===== config.mk =====
export PLATFORM = asap7
export DESIGN_NAME = instr_sequencer
export DESIGN_NICKNAME = d
export VERILOG_FILES = /design/src/rtl/cpu_isa_pkg.sv /design/src/rtl/instr_class_dec.sv /design/src/rtl/instr_sequencer.sv
export SDC_FILE = /design/constraint.sdc
export NUM_CORES = 1
export LEC_CHECK = 0
export ABC_AREA = 1
export BUFFER_PORTS_ARGS = -buffer_cell BUFx2_ASAP7_75t_R
export CORE_UTILIZATION = 48
export CORNER = BC
export DETAILED_ROUTE_END_ITERATION = 8
export GPL_TIMING_DRIVEN = 0
export PLACE_DENSITY_LB_ADDON = 0.15
export SLEW_MARGIN = 20
export SYNTH_ARGS = -nofsm -noshare
export SYNTH_HDL_FRONTEND = slang
export SYNTH_SLANG_ARGS = --single-unit

===== constraint.sdc =====
# times in ps, capacitances in fF
create_clock -name clk -period 295 [get_ports clk]
set_input_delay 88.5 -clock clk [delete_from_list [all_inputs] [get_ports clk]]
set_output_delay 88.5 -clock clk [all_outputs]
set_load 3 [all_outputs]

===== src/rtl/cpu_isa_pkg.sv =====
// Shared ISA definitions for the 8-bit CPU: opcode/func encodings, sequencer
// cycle numbers, instruction classes and ALU control codes.
package cpu_isa_pkg;

    localparam int OPC_W   = 4;
    localparam int FUNC_W  = 4;
    localparam int STATE_W = 3;

    typedef logic [OPC_W-1:0]   opcode_t;
    typedef logic [FUNC_W-1:0]  func_t;
    typedef logic [STATE_W-1:0] seq_state_t;

    // Primary opcodes; 0111 is reserved and decodes as illegal.
    localparam opcode_t OP_RTYPE = 4'b0000;
    localparam opcode_t OP_ADDI  = 4'b0001;
    localparam opcode_t OP_SUBI  = 4'b0010;
    localparam opcode_t OP_ANDI  = 4'b0011;
    localparam opcode_t OP_ORI   = 4'b0100;
    localparam opcode_t OP_XORI  = 4'b0101;
    localparam opcode_t OP_CMPI  = 4'b0110;
    localparam opcode_t OP_ILL   = 4'b0111;
    localparam opcode_t OP_RET   = 4'b1000;
    localparam opcode_t OP_RCALL = 4'b1001;
    localparam opcode_t OP_RJMP  = 4'b1010;
    localparam opcode_t OP_JE    = 4'b1011;
    localparam opcode_t OP_JNE   = 4'b1100;
    localparam opcode_t OP_JB    = 4'b1101;
    localparam opcode_t OP_JAE   = 4'b1110;
    localparam opcode_t OP_JL    = 4'b1111;

    // R-type function codes; 0000, 0110 and 0111 are illegal.
    localparam func_t FN_ADD   = 4'b0001;
    localparam func_t FN_SUB   = 4'b0010;
    localparam func_t FN_AND   = 4'b0011;
    localparam func_t FN_OR    = 4'b0100;
    localparam func_t FN_XOR   = 4'b0101;
    localparam func_t FN_LSR   = 4'b1000;
    localparam func_t FN_LSL   = 4'b1001;
    localparam func_t FN_ASR   = 4'b1010;
    localparam func_t FN_PUSH  = 4'b1011;
    localparam func_t FN_POP   = 4'b1100;
    localparam func_t FN_PUSHF = 4'b1101;
    localparam func_t FN_POPF  = 4'b1110;
    localparam func_t FN_CMP   = 4'b1111;

    localparam seq_state_t S_FETCH  = 3'd0;
    localparam seq_state_t S_DECODE = 3'd1;
    localparam seq_state_t S_EXEC   = 3'd2;
    localparam seq_state_t S_WB     = 3'd3;
    localparam seq_state_t S_PC     = 3'd4;
    localparam seq_state_t S_CALL   = 3'd5;
    localparam seq_state_t S_LAST   = S_CALL;

    typedef enum logic [3:0] {
        ALU_ADD  = 4'd0,
        ALU_SUB  = 4'd1,
        ALU_AND  = 4'd2,
        ALU_OR   = 4'd3,
        ALU_XOR  = 4'd4,
        ALU_LSR  = 4'd5,
        ALU_LSL  = 4'd6,
        ALU_ASR  = 4'd7,
        ALU_PASS = 4'd8
    } alu_ctrl_e;

    typedef enum logic [3:0] {
        CLS_NOP   = 4'd0,
        CLS_ALU   = 4'd1,
        CLS_CMP   = 4'd2,
        CLS_JMP   = 4'd3,
        CLS_BR    = 4'd4,
        CLS_PUSH  = 4'd5,
        CLS_POP   = 4'd6,
        CLS_POPF  = 4'd7,
        CLS_RET   = 4'd8,
        CLS_RCALL = 4'd9
    } instr_class_e;

    typedef struct packed {
        instr_class_e cls;
        seq_state_t   last_state;
        logic         illegal;
    } class_info_t;

    // Cycle in which each class raises instr_done.
    function automatic seq_state_t class_last_state(input instr_class_e cls);
        case (cls)
            CLS_CMP, CLS_JMP, CLS_BR:             return S_EXEC;
            CLS_ALU, CLS_PUSH, CLS_POP, CLS_POPF: return S_WB;
            CLS_RET:                              return S_PC;
            CLS_RCALL:                            return S_CALL;
            default:                              return S_DECODE;
        endcase
    endfunction

    // ALU operation for the execute cycle; ADD is the default so that the
    // fetch-cycle PC increment needs no special case in the ALU decoder.
    function automatic alu_ctrl_e alu_ctrl_for(input opcode_t op, input func_t fn);
        case (op)
            OP_RTYPE: begin
                case (fn)
                    FN_SUB, FN_CMP: return ALU_SUB;
                    FN_AND:         return ALU_AND;
                    FN_OR:          return ALU_OR;
                    FN_XOR:         return ALU_XOR;
                    FN_LSR:         return ALU_LSR;
                    FN_LSL:         return ALU_LSL;
                    FN_ASR:         return ALU_ASR;
                    FN_PUSH, FN_PUSHF, FN_POP, FN_POPF: return ALU_PASS;
                    default:        return ALU_ADD;
                endcase
            end
            OP_SUBI, OP_CMPI: return ALU_SUB;
            OP_ANDI:          return ALU_AND;
            OP_ORI:           return ALU_OR;
            OP_XORI:          return ALU_XOR;
            default:          return ALU_ADD;
        endcase
    endfunction

endpackage


===== src/rtl/instr_class_dec.sv =====
// Combinational instruction classifier: opcode/func -> {class, last cycle,
// illegal}. Shared by the sequencer to pick its per-cycle schedule.
module instr_class_dec
    import cpu_isa_pkg::*;
(
    input  opcode_t     opcode_i,
    input  func_t       func_i,
    output class_info_t info_o
);

    instr_class_e cls;
    logic         illegal;

    always_comb begin
        // NOTE: every output of a combinational block gets a default first, so
        // no path through the case statements can leave it holding a value.
        cls     = CLS_NOP;
        illegal = 1'b0;
        case (opcode_i)
            OP_RTYPE: begin
                case (func_i)
                    FN_ADD, FN_SUB, FN_AND, FN_OR, FN_XOR,
                    FN_LSR, FN_LSL, FN_ASR: cls = CLS_ALU;
                    FN_CMP:                 cls = CLS_CMP;
                    FN_PUSH, FN_PUSHF:      cls = CLS_PUSH;
                    FN_POP:                 cls = CLS_POP;
                    FN_POPF:                cls = CLS_POPF;
                    default:                illegal = 1'b1;
                endcase
            end
            OP_ADDI, OP_SUBI, OP_ANDI, OP_ORI, OP_XORI: cls = CLS_ALU;
            OP_CMPI:                                    cls = CLS_CMP;
            OP_RET:                                     cls = CLS_RET;
            OP_RCALL:                                   cls = CLS_RCALL;
            OP_RJMP:                                    cls = CLS_JMP;
            OP_JE, OP_JNE, OP_JB, OP_JAE, OP_JL:        cls = CLS_BR;
            default:                                    illegal = 1'b1;
        endcase

        info_o.cls        = cls;
        info_o.last_state = class_last_state(cls);
        info_o.illegal    = illegal;
    end

endmodule


===== src/rtl/instr_sequencer.sv =====
// Multi-cycle control sequencer: fetches into IR, steps a 3-bit cycle counter
// and emits write strobes and data-memory handshakes. Optional single-step
// control is enabled with the INSTR_SEQ_STEP_EN macro.
module instr_sequencer
    import cpu_isa_pkg::*;
#(
    parameter int INSTR_WIDTH  = 16,
    parameter int OPCODE_WIDTH = OPC_W,
    parameter int FUNC_WIDTH   = FUNC_W
) (
    input  logic                    clk,
    input  logic                    reset,
    input  logic [INSTR_WIDTH-1:0]  instr_in,
    input  logic                    instr_valid,
    output logic                    instr_req,
    input  logic                    mem_ack,
    output logic                    mem_req,
    output logic                    mem_we,
    input  logic                    cond_true,
    output logic [OPCODE_WIDTH-1:0] opcode,
    output logic [FUNC_WIDTH-1:0]   func,
    output logic [2:0]              state,
    output logic                    pc_we,
    output logic                    reg_we,
    output logic                    flags_we,
    output logic                    sp_we,
`ifdef INSTR_SEQ_STEP_EN
    input  logic                    step,
    output logic                    halted,
`endif
    output logic                    instr_done
);

    seq_state_t             state_q, state_d;
    logic [INSTR_WIDTH-1:0] ir_q, ir_d;
    logic                   quiet_q;
    logic                   fetch_en;
    logic                   advance;
    class_info_t            info;

    assign opcode = ir_q[INSTR_WIDTH-1 -: OPCODE_WIDTH];
    assign func   = ir_q[FUNC_WIDTH-1:0];
    assign state  = state_q;

    // Operand bits are consumed by the datapath, not by the sequencer.
    logic operand_bits_unused;
    assign operand_bits_unused = ^ir_q[INSTR_WIDTH-OPCODE_WIDTH-1:FUNC_WIDTH];

    instr_class_dec u_class_dec (
        .opcode_i (opcode),
        .func_i   (func),
        .info_o   (info)
    );

    always_ff @(posedge clk) begin
        // NOTE: state registers use non-blocking assignments so every flop
        // samples its pre-edge inputs regardless of statement order.
        if (reset) begin
            // NOTE: IR is a real register, not storage, so it gets a reset value
            // and opcode/func decode as a clean RTYPE/0 after reset.
            state_q <= S_FETCH;
            ir_q    <= '0;
            quiet_q <= 1'b1;
        end else begin
            state_q <= state_d;
            ir_q    <= ir_d;
            quiet_q <= 1'b0;
        end
    end

`ifdef INSTR_SEQ_STEP_EN
    logic halted_q, halted_d;

    always_comb begin
        halted_d = halted_q;
        if (instr_done) begin
            halted_d = 1'b1;
        end else if (!quiet_q && state_q == S_FETCH && halted_q && step) begin
            halted_d = 1'b0;
        end
    end

    always_ff @(posedge clk) begin
        if (reset) halted_q <= 1'b1;
        else       halted_q <= halted_d;
    end

    assign fetch_en = ~halted_q;
    assign halted   = halted_q;
`else
    assign fetch_en = 1'b1;
`endif

    always_comb begin
        state_d    = state_q;
        ir_d       = ir_q;
        instr_req  = 1'b0;
        pc_we      = 1'b0;
        reg_we     = 1'b0;
        flags_we   = 1'b0;
        sp_we      = 1'b0;
        mem_req    = 1'b0;
        mem_we     = 1'b0;
        instr_done = 1'b0;
        advance    = 1'b0;

        // The cycle right after reset is kept silent so no strobe or request
        // can escape before the rest of the CPU has left reset.
        if (!quiet_q) begin
            if (state_q > S_LAST) begin
                state_d = S_FETCH;
            end else if (state_q == S_FETCH) begin
                if (fetch_en) begin
                    instr_req = 1'b1;
                    if (instr_valid) begin
                        ir_d    = instr_in;
                        pc_we   = 1'b1;
                        state_d = S_DECODE;
                    end
                end
            end else begin
                advance = 1'b1;
                case (info.cls)
                    CLS_ALU: begin
                        flags_we = (state_q == S_EXEC);
                        reg_we   = (state_q == S_WB);
                    end
                    CLS_CMP: flags_we = (state_q == S_EXEC);
                    CLS_JMP: pc_we    = (state_q == S_EXEC);
                    CLS_BR:  pc_we    = (state_q == S_EXEC) && cond_true;
                    CLS_PUSH: begin
                        if (state_q == S_EXEC) begin
                            mem_req = 1'b1;
                            mem_we  = 1'b1;
                            advance = mem_ack;
                        end
                        sp_we = (state_q == S_WB);
                    end
                    CLS_POP, CLS_POPF: begin
                        if (state_q == S_EXEC) begin
                            mem_req = 1'b1;
                            advance = mem_ack;
                        end
                        sp_we    = (state_q == S_WB);
                        reg_we   = (state_q == S_WB) && (info.cls == CLS_POP);
                        flags_we = (state_q == S_WB) && (info.cls == CLS_POPF);
                    end
                    CLS_RET: begin
                        if (state_q == S_EXEC) begin
                            mem_req = 1'b1;
                            advance = mem_ack;
                        end
                        sp_we = (state_q == S_WB);
                        pc_we = (state_q == S_PC);
                    end
                    CLS_RCALL: begin
                        sp_we = (state_q == S_WB);
                        pc_we = (state_q == S_PC);
                        if (state_q == S_CALL) begin
                            mem_req = 1'b1;
                            mem_we  = 1'b1;
                            advance = mem_ack;
                        end
                    end
                    default: ;
                endcase

                // A memory cycle gates its done pulse along with everything else.
                if (advance) begin
                    if (info.illegal || state_q >= info.last_state) begin
                        instr_done = 1'b1;
                        state_d    = S_FETCH;
                    end else begin
                        state_d = state_q + 3'd1;
                    end
                end
            end
        end
    end

endmodule

==> metrics.md, run 1 <==
| Metric | Value |
|---|---|
| Status | `complete, but fails checks` |
| Failing checks | `negative setup slack` |
| Area post-placement | `21.2 um2` |
| Hold Path Class | `flip-flop to flip-flop` |
| Clock root buffer | `BUFx2` |
| Final Cell Area | `22.9 um2` |
| Post-Route WL | `342 um` |
| Die W | `8.07 um` |
| Total grt overflow | `0` |
| CP arrival | `247 ps` |
| DR pass1 iterations | `3` |
| Synthesized cell area | `17.7 um2` |
| Die Ht | `8.07 um` |
| Final hold viol count | `0` |
| Num rows | `22` |
| Ant diodes | `0` |
| Starting density of the core | `49.6%` |
| Clock buffer depth | `2` |
| Routability cong. | `0.497` |
| Total Routing Usage GR | `6.70%` |
| CTS Hold Bufs | `0` |
| Max-slew violations | `0` |
| Worst Max-Slew Pin Slew | `62.4 ps` |
| CP startpoint kind | `flip-flop` |
| Routed Antenna Nets | `0` |
| HPWL after DPL | `285 um` |
| Endpoints failing setup | `4` |
| H-Tree Level Count | `1` |
| Maxcap violations | `0` |
| CP Max Fanout | `4` |
| Mapped Cells | `167` |
| Syn Area/Cell | `0.106 um2` |
| Library cells used by synthesis | `28` |
| Die area | `65.1 um2` |
| Leak Pwr | `16.0 nW` |
| Filler cells | `206` |
| Number of CTS-inserted buffers | `3` |
| Crit. End Element | `output port` |
| Port Buffers | `31` |
| Drt via density | `5.78` |
| First-pass GRT wire length | `587 um` |
| Crit path capture | `instr_done` |
| Rel. slew slack | `80.5%` |
| Worst R2R End | `state[2]` |
| Worst reg-to-reg setup slack | `65 ps` |
| Wire per inst | `1.33 um` |
| NumNets Final | `235` |
| Sequential element share of the synthesized area | `19.8%` |
| Crit path kind | `flip-flop to output port` |
| Critical R2R Launch | `ir_q[0]` |
| Total number of vias | `1,486` |
| Crit path from | `ir_q[2]` |
| Fin crit share | `114%` |
| R2R depth | `13` |
| Area Overhead vs Synth | `29.7%` |
| Setup TNS | `-122 ps` |
| Final worst slack | `-40.1 ps` |
| CTS tree | `done` |
| Largest net degree at the start of global routing | `11` |
| DR DRC count | `0` |
| DR iter-0 viols | `29` |
| Yosys warnings | `1` |
| Clock Latency Late Sink | `30 ps` |
| CP required | `207 ps` |
| Worst vdd ir | `2.50 mV` |
| RSZ-0062 raised after global routing | `yes` |
| Clk_skew | `2.06 ps` |
| Net Count, Synth | `188` |
| Most common cell after layout, fill and taps aside | `BUFx2` |
| Layout cell share with drive strength beyond 1 | `45.1%` |
| Most frequent cells in the layout | `BUFx2 (34), INVx1 (27), NAND2x1 (24)` |
| Synth Register Bits | `12` |
| Core area | `35.6 um2` |
| Achievable frequency | `2980 MHz` |
| Vias in the first global route | `1,430` |
| Power Total | `0.261 mW` |
| Top Ports | `40` |
| Pwr Density | `11,400 mW/mm2` |
| Clk sinks | `12` |
| Clock slew at reported path FFs | `16 ps` |
| Post-layout minimum cycle time | `335 ps` |
==> worst max-delay path: stages, from the launching register on <==
cell      delay, ps
DFFHQNx2         52
NOR2x2           20
INVx4             8
NOR2x2            8
NOR2x2            9
AOI21x1          16
BUFx6f           19
NOR3x2            7
NAND2x1           8
AOI21x1          11
OAI21x1          10
NAND2x1           9
AND3x2           23
BUFx6f           13
==> cell usage after synthesis, drive strengths merged <==
master  instances  area, um2
OA211          11       1.28
NAND3           3      0.481
NAND2          27       2.54
AOI221          1      0.204
BUF             7      0.656
OAI21           8      0.933
AND5            1      0.117
OAI22           1      0.146
OA21            2      0.204
NOR2           15       1.55
DFFHQN         12       3.50
AO32            1      0.117
AND2            8      0.700
OR4             1      0.102
AOI21          10       1.17
NOR3            1      0.160
AO21           11      0.962
INV            37       1.90
OR5             1      0.117
AND3            8      0.714
AO22            1      0.131
==> sequential cells by signal, indices dropped and copies added (netlist names) <==
| signal | cells |
|---|---|
| quiet_q | 1 |
| ir_q | 8 |
| state | 3 |
==> metal layers <==
layer | track usage, % | up-vias | wire, um
M1 | - | 630 | -
M2 | 14.3 | 766 | 129
M3 | 13.9 | 72 | 173
M4 | 2.14 | 18 | 28
M5 | 2.18 | 0 | 10
M6 | 0 | 0 | 0
M7 | 0 | - | 0
==> cells by family (layout without fill, tap and decap cells) <==
| logic type | after synthesis | after routing | share of synthesized area [%] |
|---|---|---|---|
| AOI/OAI and AO/OA | 46 | 46 | 29.1 |
| buffers and inverters | 44 | 90 | 14.4 |
| DFF | 12 | 12 | 19.8 |
| and+or+nand+nor | 65 | 65 | 36.6 |
==> stage by stage <==
stage               hold slack (ps)  util (%)  setup slack [ps]  cells
global route                   61.1      64.4             -46.6    257
CTS                            59.6      64.1             -39.6    257
floorplan                      58.7         -              2.39    167
detailed placement             62.8      59.6             -20.7    242
finish                         59.4      64.4             -40.1    257
global placement               62.6      59.6             -18.4    242
==> power by group <==
group,switching (mW),internal [mW]
Sequential,0.00584,0.0709
Combinational,0.0859,0.0613
Clock,0.0192,0.0180
==> worst min-delay path by stage <==
| stage | startpoint | endpoint | slack, ps | cells past startpoint |
|---|---|---|---|---|
| after global placement | state[1] | state[1] | 63 | 3 |
| after CTS | ir_q[14] | ir_q[14] | 60 | 2 |
| final | ir_q[14] | ir_q[14] | 59 | 2 |
| after global routing | ir_q[14] | ir_q[14] | 61 | 2 |
| after detailed placement | state[0] | state[0] | 63 | 3 |
| after floorplan | state[0] | state[0] | 59 | 3 |
==> layout make-up <==
| class | instances | area, um2 | area share, % |
|---|---|---|---|
| flip-flops and latches | 12 | 3.54 | 15.5 |
| inverters | 37 | 1.91 | 8.33 |
| multi-input cells | 111 | 11.8 | 51.3 |
| well taps | 44 | 1.28 | 5.60 |
| clock buffers | 4 | 0.292 | 1.27 |
| repair buffers | 42 | 3.48 | 15.2 |
| plain buffers | 7 | 0.656 | 2.86 |
==> repair_timing <==
item | CTS | global route
setup endpoints to repair | 5 | 7
resized for setup | 8 | 4
pin swaps | 7 | 7
endpoints found under the hold margin | 0 | 0
setup buffers | 11 | 0
No activity file was read; power rests on OpenSTA's default activity.
==> inputs of run 2 (changes only) <==
--- a/config.mk
+++ b/config.mk
@@ -5,9 +5,8 @@
 export SDC_FILE = /design/constraint.sdc
 export NUM_CORES = 1
 export LEC_CHECK = 0
-export ABC_AREA = 1
 export BUFFER_PORTS_ARGS = -buffer_cell BUFx2_ASAP7_75t_R
-export CORE_UTILIZATION = 48
+export CORE_UTILIZATION = 47
 export CORNER = BC
 export DETAILED_ROUTE_END_ITERATION = 8
 export GPL_TIMING_DRIVEN = 0
==> metrics.md, run 2 <==
| Metric | Value |
|---|---|
| Status | `complete, but fails checks` |
| Failing checks | `negative setup slack` |
| DR pass1 iterations | `3 (unchanged)` |
| HPWL after DPL | `304 um (+6.6%)` |
| Largest cells by area after synthesis | `DFFHQNx1 (21%), OA211x2 (9.6%), AO21x1 (8.2%)` |
| Max-slew violations | `0 (unchanged)` |
| CP Cell Sequence | `BUFx6f -> AND4x1 -> OA211x2 -> OR3x1 -> OA22x2 -> AND4x2 -> AOI211x1 -> BUFx3` |
| Sequential element share of the synthesized area | `20.5% (+0.75 points)` |
| Endpoints failing setup | `5 (+1)` |
| Synthesized cell area | `17.0 um2 (-3.6%)` |
| Sw Share | `42.9% (+0.45 points)` |
| Most flop-heavy register | `ir_q` |
| Fin crit share | `109% (-4.6 points)` |
| Most frequent cell after synthesis | `AO21x1` |
| Clk_skew | `1.72 ps (-0.338 ps)` |
| Clock slew at reported path FFs | `17 ps (about the same)` |
| Library cells used by synthesis | `31 (+11%)` |
| Drt via density | `6.46 (+12%)` |
| Crit. End Element | `output port` |
| Pwr Density | `21,900 mW/mm2 (+92%)` |
| Clk network pwr share | `8.7% (-5.5 points)` |
| Total grt overflow | `0 (unchanged)` |
| CP Max Fanout | `8 (+4)` |
| Comb power frac | `70.8% (+14 points)` |
| Syn Area/Cell | `0.112 um2 (+5.9%)` |
| DR iter-0 viols | `30 (+3.4%)` |
| Largest net degree at the start of global routing | `11 (unchanged)` |
| Crit path kind | `flip-flop to output port` |
| Final core occ | `65.6% (+1.2 points)` |
| Synth cell count leaders | `AO21x1 (16), OA211x2 (14), INVx1 (13)` |
| CP peak stage delay | `40 ps (-12 ps)` |
| Routed Antenna Nets | `0 (unchanged)` |
| Maxcap violations | `0 (unchanged)` |
| Achievable frequency | `3110 MHz (+4.2%)` |
| Ant diodes | `0 (unchanged)` |
| CP required | `207 ps (about the same)` |
| P_int | `0.276 mW (+84%)` |
| Port Buffers | `30 (-3.2%)` |
| Die area | `64.3 um2 (-1.2%)` |
| Post-Route WL | `376 um (+9.9%)` |
| First-pass GRT wire length | `613 um (+4.4%)` |
| Number of CTS-inserted buffers | `3 (unchanged)` |
| Die W | `8.02 um (-0.60%)` |
| Placed cell count | `224 (-7.4%)` |
| Hold Path Class | `input pin to flip-flop` |
| Asr flop ratio synth | `0% (unchanged)` |
| Die Ht | `8.02 um (-0.60%)` |
| Clk sinks | `12 (unchanged)` |
| M2 WL | `134 um (+3.9%)` |
| Final worst slack | `-26.7 ps (+13.5 ps)` |
| Most common cell after layout, fill and taps aside | `BUFx2` |
| Worst path top cell family by delay | `simple AND/OR/NAND/NOR gates` |
| Most frequent cells in the layout | `BUFx2 (32), BUFx3 (17), AO21x1 (16)` |
| Yosys top cell area share | `20.5% (+0.75 points)` |
| Rel. slew slack | `87.0% (+6.5 points)` |
| Starting density of the core | `50.6% (+0.93 points)` |
| Net Count, Synth | `173 (-8.0%)` |
| WL M4 | `42 um (+50%)` |
| CP arrival | `233 ps (-13 ps)` |
| H-Tree Level Count | `1 (unchanged)` |
| Vias in the first global route | `1,465 (+2.4%)` |
| Power Total | `0.484 mW (+85%)` |
| Core area | `33.7 um2 (-5.4%)` |
| CP max stage cell | `DFFHQNx1` |
| NumNets Final | `218 (-7.2%)` |
| Final hold viol count | `0 (unchanged)` |
| Share of power burned in registers | `20.6% (-8.8 points)` |
| Routability cong. | `0.498 (+0.30%)` |
| Mapped Cells | `152 (-9.0%)` |
| Layout Cells excl Fill | `238 (-7.4%)` |
| Num rows | `21 (-4.5%)` |
| NetSw | `0.208 mW (+87%)` |
| Filler cells | `185 (-10%)` |
| Leak Pwr | `16.0 nW (+0.11%)` |
| Clock Latency Late Sink | `30 ps (about the same)` |
| Layout cell share with drive strength beyond 1 | `55.1% (+10 points)` |
| Yosys warnings | `1 (unchanged)` |
| Primary FF master, synth | `DFFHQNx1` |
| Yosys top cell by area | `DFFHQNx1` |
| Synth Register Bits | `12 (unchanged)` |
| RSZ-0062 raised after global routing | `yes` |
| Wire per inst | `1.58 um (+19%)` |
| Total Routing Usage GR | `7.11% (+0.41 points)` |
| Max FFs per register | `8 (unchanged)` |
| Area Overhead vs Synth | `29.7% (about the same)` |
| DR DRC count | `0 (unchanged)` |
| Clock root buffer | `BUFx2` |
| CP startpoint kind | `flip-flop` |
| M3 wire length | `191 um (+10%)` |
| Post-layout minimum cycle time | `322 ps (-13.5 ps)` |
| Total number of vias | `1,537 (+3.4%)` |
| CTS tree | `done` |
| Worst Max-Slew Pin Slew | `41.6 ps (-20.7 ps)` |
| Buffers plus inverters on the worst setup path | `2 (-1)` |
| Top Ports | `40 (unchanged)` |
| Clock buffer depth | `2 (unchanged)` |
| Worst vdd ir | `4.56 mV (+83%)` |
[run 2: cell types whose count changed after synthesis, sizes merged, moves of 8 or more]
cell and change:
NOR2 -9, AOI21 -10, NAND2 -20, OR2 +8, INV -22
[run 2: timing repair]
| item | 4_1_cts | 5_1_grt |
|---|---|---|
| cloned | 0 | 0 |
| resized for setup | 16 | 0 |
| pin swaps | 8 | 0 |
| endpoints found under the setup margin | 5 | 6 |
| setup buffers | 8 | 2 |
| hold buffers | 0 | 0 |
[run 2: through the flow]
stage	setup TNS (ps)	setup WS, ps	area (um2)	hold slack [ps]
2_1_floorplan	0	15.3	17.0	72.5
3_3_place_gp	-4.39	-4.39	20.4	78.0
3_5_place_dp	-6.56	-6.56	20.4	79.3
4_1_cts	-89.8	-26.9	21.9	59.7
5_1_grt	-133	-34.7	22.1	58.4
6_report	-90.7	-26.7	22.1	60.2
[run 2: path summary, 6_finish.rpt]
path | start | end | slack, ps | cells past startpoint
min reg2reg | state[0] | state[0] | 81 | 3
max reg2reg | ir_q[12] | state[2] | 89 | 8
min | reset | quiet_q | 60 | 1
max | ir_q[12] | instr_done | -27 | 8
[run 2: layout make-up]
type / instances / area (um2) / share of cell area, %
multi-input combinational: 115 / 12.1 / 54.9
sequential: 12 / 3.53 / 16.0
timing repair buffer: 40 / 3.19 / 14.5
tap: 42 / 1.22 / 5.54
buffer: 10 / 0.991 / 4.49
inverter: 15 / 0.685 / 3.10
clock buffer: 4 / 0.335 / 1.52
[run 2: logic make-up after synthesis]
| logic type | share of synthesized area [%] |
|---|---|
| flops | 20.5 |
| buf+inv | 9.42 |
| fa+ha+maj | 0.771 |
| xor+xnor | 2.83 |
| compound gates | 36.8 |
| simple gates | 29.6 |
[run 2: routing by layer]
| layer | share of wire, % | global-route usage, % |
|---|---|---|
| M2 | 36 | 14.7 |
| M3 | 51 | 15.2 |
| M4 | 11 | 2.58 |
| M5 | 2.4 | 2.04 |
| M6 | 0 | 0 |
| M7 | 0 | 0 |
[run 2: power by group through the flow]
stage	combinational (mW)	clock, mW	sequential, mW
after global routing	0.354	0.0446	0.100
after detailed placement	0.313	0	0.103
after global placement	0.310	0	0.102
final	0.343	0.0420	0.0996
after floorplan	0.264	0	0.101
after CTS	0.338	0.0424	0.0995
==> inputs of run 3 (changes only) <==
--- a/config.mk
+++ b/config.mk
@@ -6,11 +6,13 @@
 export NUM_CORES = 1
 export LEC_CHECK = 0
 export BUFFER_PORTS_ARGS = -buffer_cell BUFx2_ASAP7_75t_R
-export CORE_UTILIZATION = 47
+export CORE_MARGIN = 1.5
+export CORE_UTILIZATION = 49
 export CORNER = BC
+export CTS_BUF_LIST = BUFx8_ASAP7_75t_R
 export DETAILED_ROUTE_END_ITERATION = 8
 export GPL_TIMING_DRIVEN = 0
-export PLACE_DENSITY_LB_ADDON = 0.15
+export PLACE_DENSITY = 0.85
 export SLEW_MARGIN = 20
 export SYNTH_ARGS = -nofsm -noshare
 export SYNTH_HDL_FRONTEND = slang
==> metrics.md, run 3 (same netlist as run 2, synthesis figures left out) <==
| Metric | Value |
|---|---|
| Status | `complete, but fails checks` |
| Failing checks | `negative setup slack` |
| Layout cell share with drive strength beyond 1 | `57.0% (+1.9 points)` |
| Maxcap violations | `0 (unchanged)` |
| DR iter-0 viols | `46 (+53%)` |
| Area post-placement | `20.4 um2 (unchanged)` |
| Critical R2R Launch | `ir_q[14]` |
| Worst reg-to-reg setup slack | `75 ps (-14 ps)` |
| Hold Path Origin | `reset` |
| Final worst slack | `-25.8 ps (+0.813 ps)` |
| Clk_skew | `1.10 ps (-0.623 ps)` |
| Filler cells | `174 (-5.9%)` |
| Layout Cells excl Fill | `242 (+1.7%)` |
| Number of CTS-inserted buffers | `3 (unchanged)` |
| CP startpoint kind | `flip-flop` |
| H-Tree Level Count | `1 (unchanged)` |
| Max-slew violations | `0 (unchanged)` |
| Post-Route WL | `432 um (+15%)` |
| Most frequent cells in the layout | `BUFx2 (29), BUFx3 (18), AO21x1 (16)` |
| Starting density of the core | `51.5% (+0.94 points)` |
| Die Ht | `8.90 um (+11%)` |
| Placed cell count | `224 (unchanged)` |
| Most flop-heavy register | `ir_q` |
| Routability cong. | `0.523 (+4.9%)` |
| Hold path cells | `1 (unchanged)` |
| Fin crit share | `109% (-0.28 points)` |
| NumNets Final | `222 (+1.8%)` |
| Total Routing Usage GR | `6.77% (-0.34 points)` |
| Hold Path Class | `input pin to flip-flop` |
| CP arrival | `232 ps (about the same)` |
| Final Cell Area | `23.1 um2 (+4.4%)` |
| Clock slew at reported path FFs | `9 ps (-7 ps)` |
| DR DRC count | `0 (unchanged)` |
| Worst Hold End | `quiet_q` |
| Post-layout minimum cycle time | `321 ps (-0.812 ps)` |
| Largest net degree at the start of global routing | `11 (unchanged)` |
| Achievable frequency | `3120 MHz (+0.25%)` |
| Final hold viol count | `0 (unchanged)` |
| Most common cell after layout, fill and taps aside | `BUFx2` |
| Clock buffer depth | `2 (unchanged)` |
| RSZ-0062 raised after global routing | `yes` |
| Clock Latency Late Sink | `33 ps (+3 ps)` |
| CTS tree | `done` |
| Crit path kind | `flip-flop to output port` |
| First-pass GRT wire length | `707 um (+15%)` |
| Rel. slew slack | `87.0% (about the same)` |
| CP Max Fanout | `6 (-2)` |
| Setup WS pre-CTS | `-6.50 ps (+0.0609 ps)` |
| Port Buffers | `30 (unchanged)` |
| Total grt overflow | `0 (unchanged)` |
| Worst vdd ir | `11.7 mV (+160%)` |
| Drt via density | `7.09 (+9.7%)` |
| Ant diodes | `0 (unchanged)` |
| Routed Antenna Nets | `0 (unchanged)` |
| Die W | `8.90 um (+11%)` |
| Endpoints failing setup | `4 (-1)` |
| Worst Max-Slew Pin Slew | `41.5 ps (-0.147 ps)` |
| R2R depth | `9 (+1)` |
| DR pass1 iterations | `3 (unchanged)` |
| HPWL after DPL | `322 um (+6.1%)` |
| Area Overhead vs Synth | `35.4%` |
| Clk sinks | `12 (unchanged)` |
| Wire per inst | `1.79 um (+13%)` |
| Vias in the first global route | `1,601 (+9.3%)` |
| Leak Pwr | `17.3 nW (+7.9%)` |
| CP required | `207 ps (about the same)` |
| Clock root buffer | `BUFx8` |
| Total number of vias | `1,715 (+12%)` |
| Num rows | `21 (unchanged)` |
| Pwr Density | `23,800 mW/mm2 (+8.6%)` |
| Worst R2R End | `state[2]` |
| Core area | `33.1 um2 (-1.8%)` |
| Crit. End Element | `output port` |
| Max FFs per register | `8 (unchanged)` |
| Die area | `79.1 um2 (+23%)` |
| Top Ports | `40 (unchanged)` |
| CTS Hold Bufs | `0 (unchanged)` |
## run 3: cell count changes in the layout (fill, tap and decap cells not counted), sizes merged
cell	change
BUF	+4
## run 3: per-stage QoR
stage | hold slack, ps | total power [mW] | utilization, % | setup TNS, ps
floorplan | 72.5 | 0.365 | - | 0
global placement | 77.9 | 0.412 | 61.8 | -4.01
finish | 59.9 | 0.549 | 69.8 | -82.3
CTS | 59.6 | 0.546 | 69.5 | -74.6
global route | 59.7 | 0.564 | 69.8 | -104
detailed placement | 79.1 | 0.417 | 61.8 | -6.50
## run 3: layout make-up
type                       count  area (um2)  share of cell area [%]
multi-input combinational    115        12.2                    52.8
timing repair buffer          44        3.72                    16.1
buffer                        10       0.991                    4.30
clock buffer                   4       0.700                    3.03
inverter                      15       0.714                    3.10
tap                           42        1.22                    5.31
sequential                    12        3.53                    15.3
## run 3: worst max-delay path by stage
stage / from / to / cells after the start
2_1_floorplan: ir_q[2] / instr_done / 6
3_3_place_gp: ir_q[3] / instr_done / 7
3_5_place_dp: ir_q[3] / instr_done / 7
4_1_cts: ir_q[14] / instr_done / 8
5_1_grt: ir_q[14] / instr_done / 8
6_report: ir_q[14] / instr_done / 8
## run 3: routing by layer
layer	part of all wire (%)	wire length [um]	GRT usage, %	vias to the layer above
M2	34	149	13.8	932
M6	0	0	0	0
M4	9.0	39	1.83	28
M3	51	222	14.7	111
M1	-	-	-	644
M7	0	0	0	-
M5	4.6	20	2.32	0
## run 3: worst max-delay path, cell delays in order (launching register included)
cell	delay, ps
DFFHQNx1	39
BUFx6f	16
AND4x1	28
OA211x2	26
OR2x2	17
OR4x1	11
AND4x2	27
AOI211x1	15
BUFx3	19
## run 3: timing repair
action | in CTS | in global routing
gates resized for setup | 19 | 2
setup buffers | 14 | 0
pin swaps | 10 | 0
endpoints found under the setup margin | 5 | 5
## run 3: report_power, final
part | internal, mW | leakage [nW] | switching [mW] | total [mW]
clock | 0.0610 | 0.609 | 0.0228 | 0.0838
sequential | 0.0877 | 2.02 | 0.0130 | 0.101
combinational | 0.181 | 14.7 | 0.183 | 0.365
total | 0.330 | 17.3 | 0.219 | 0.549
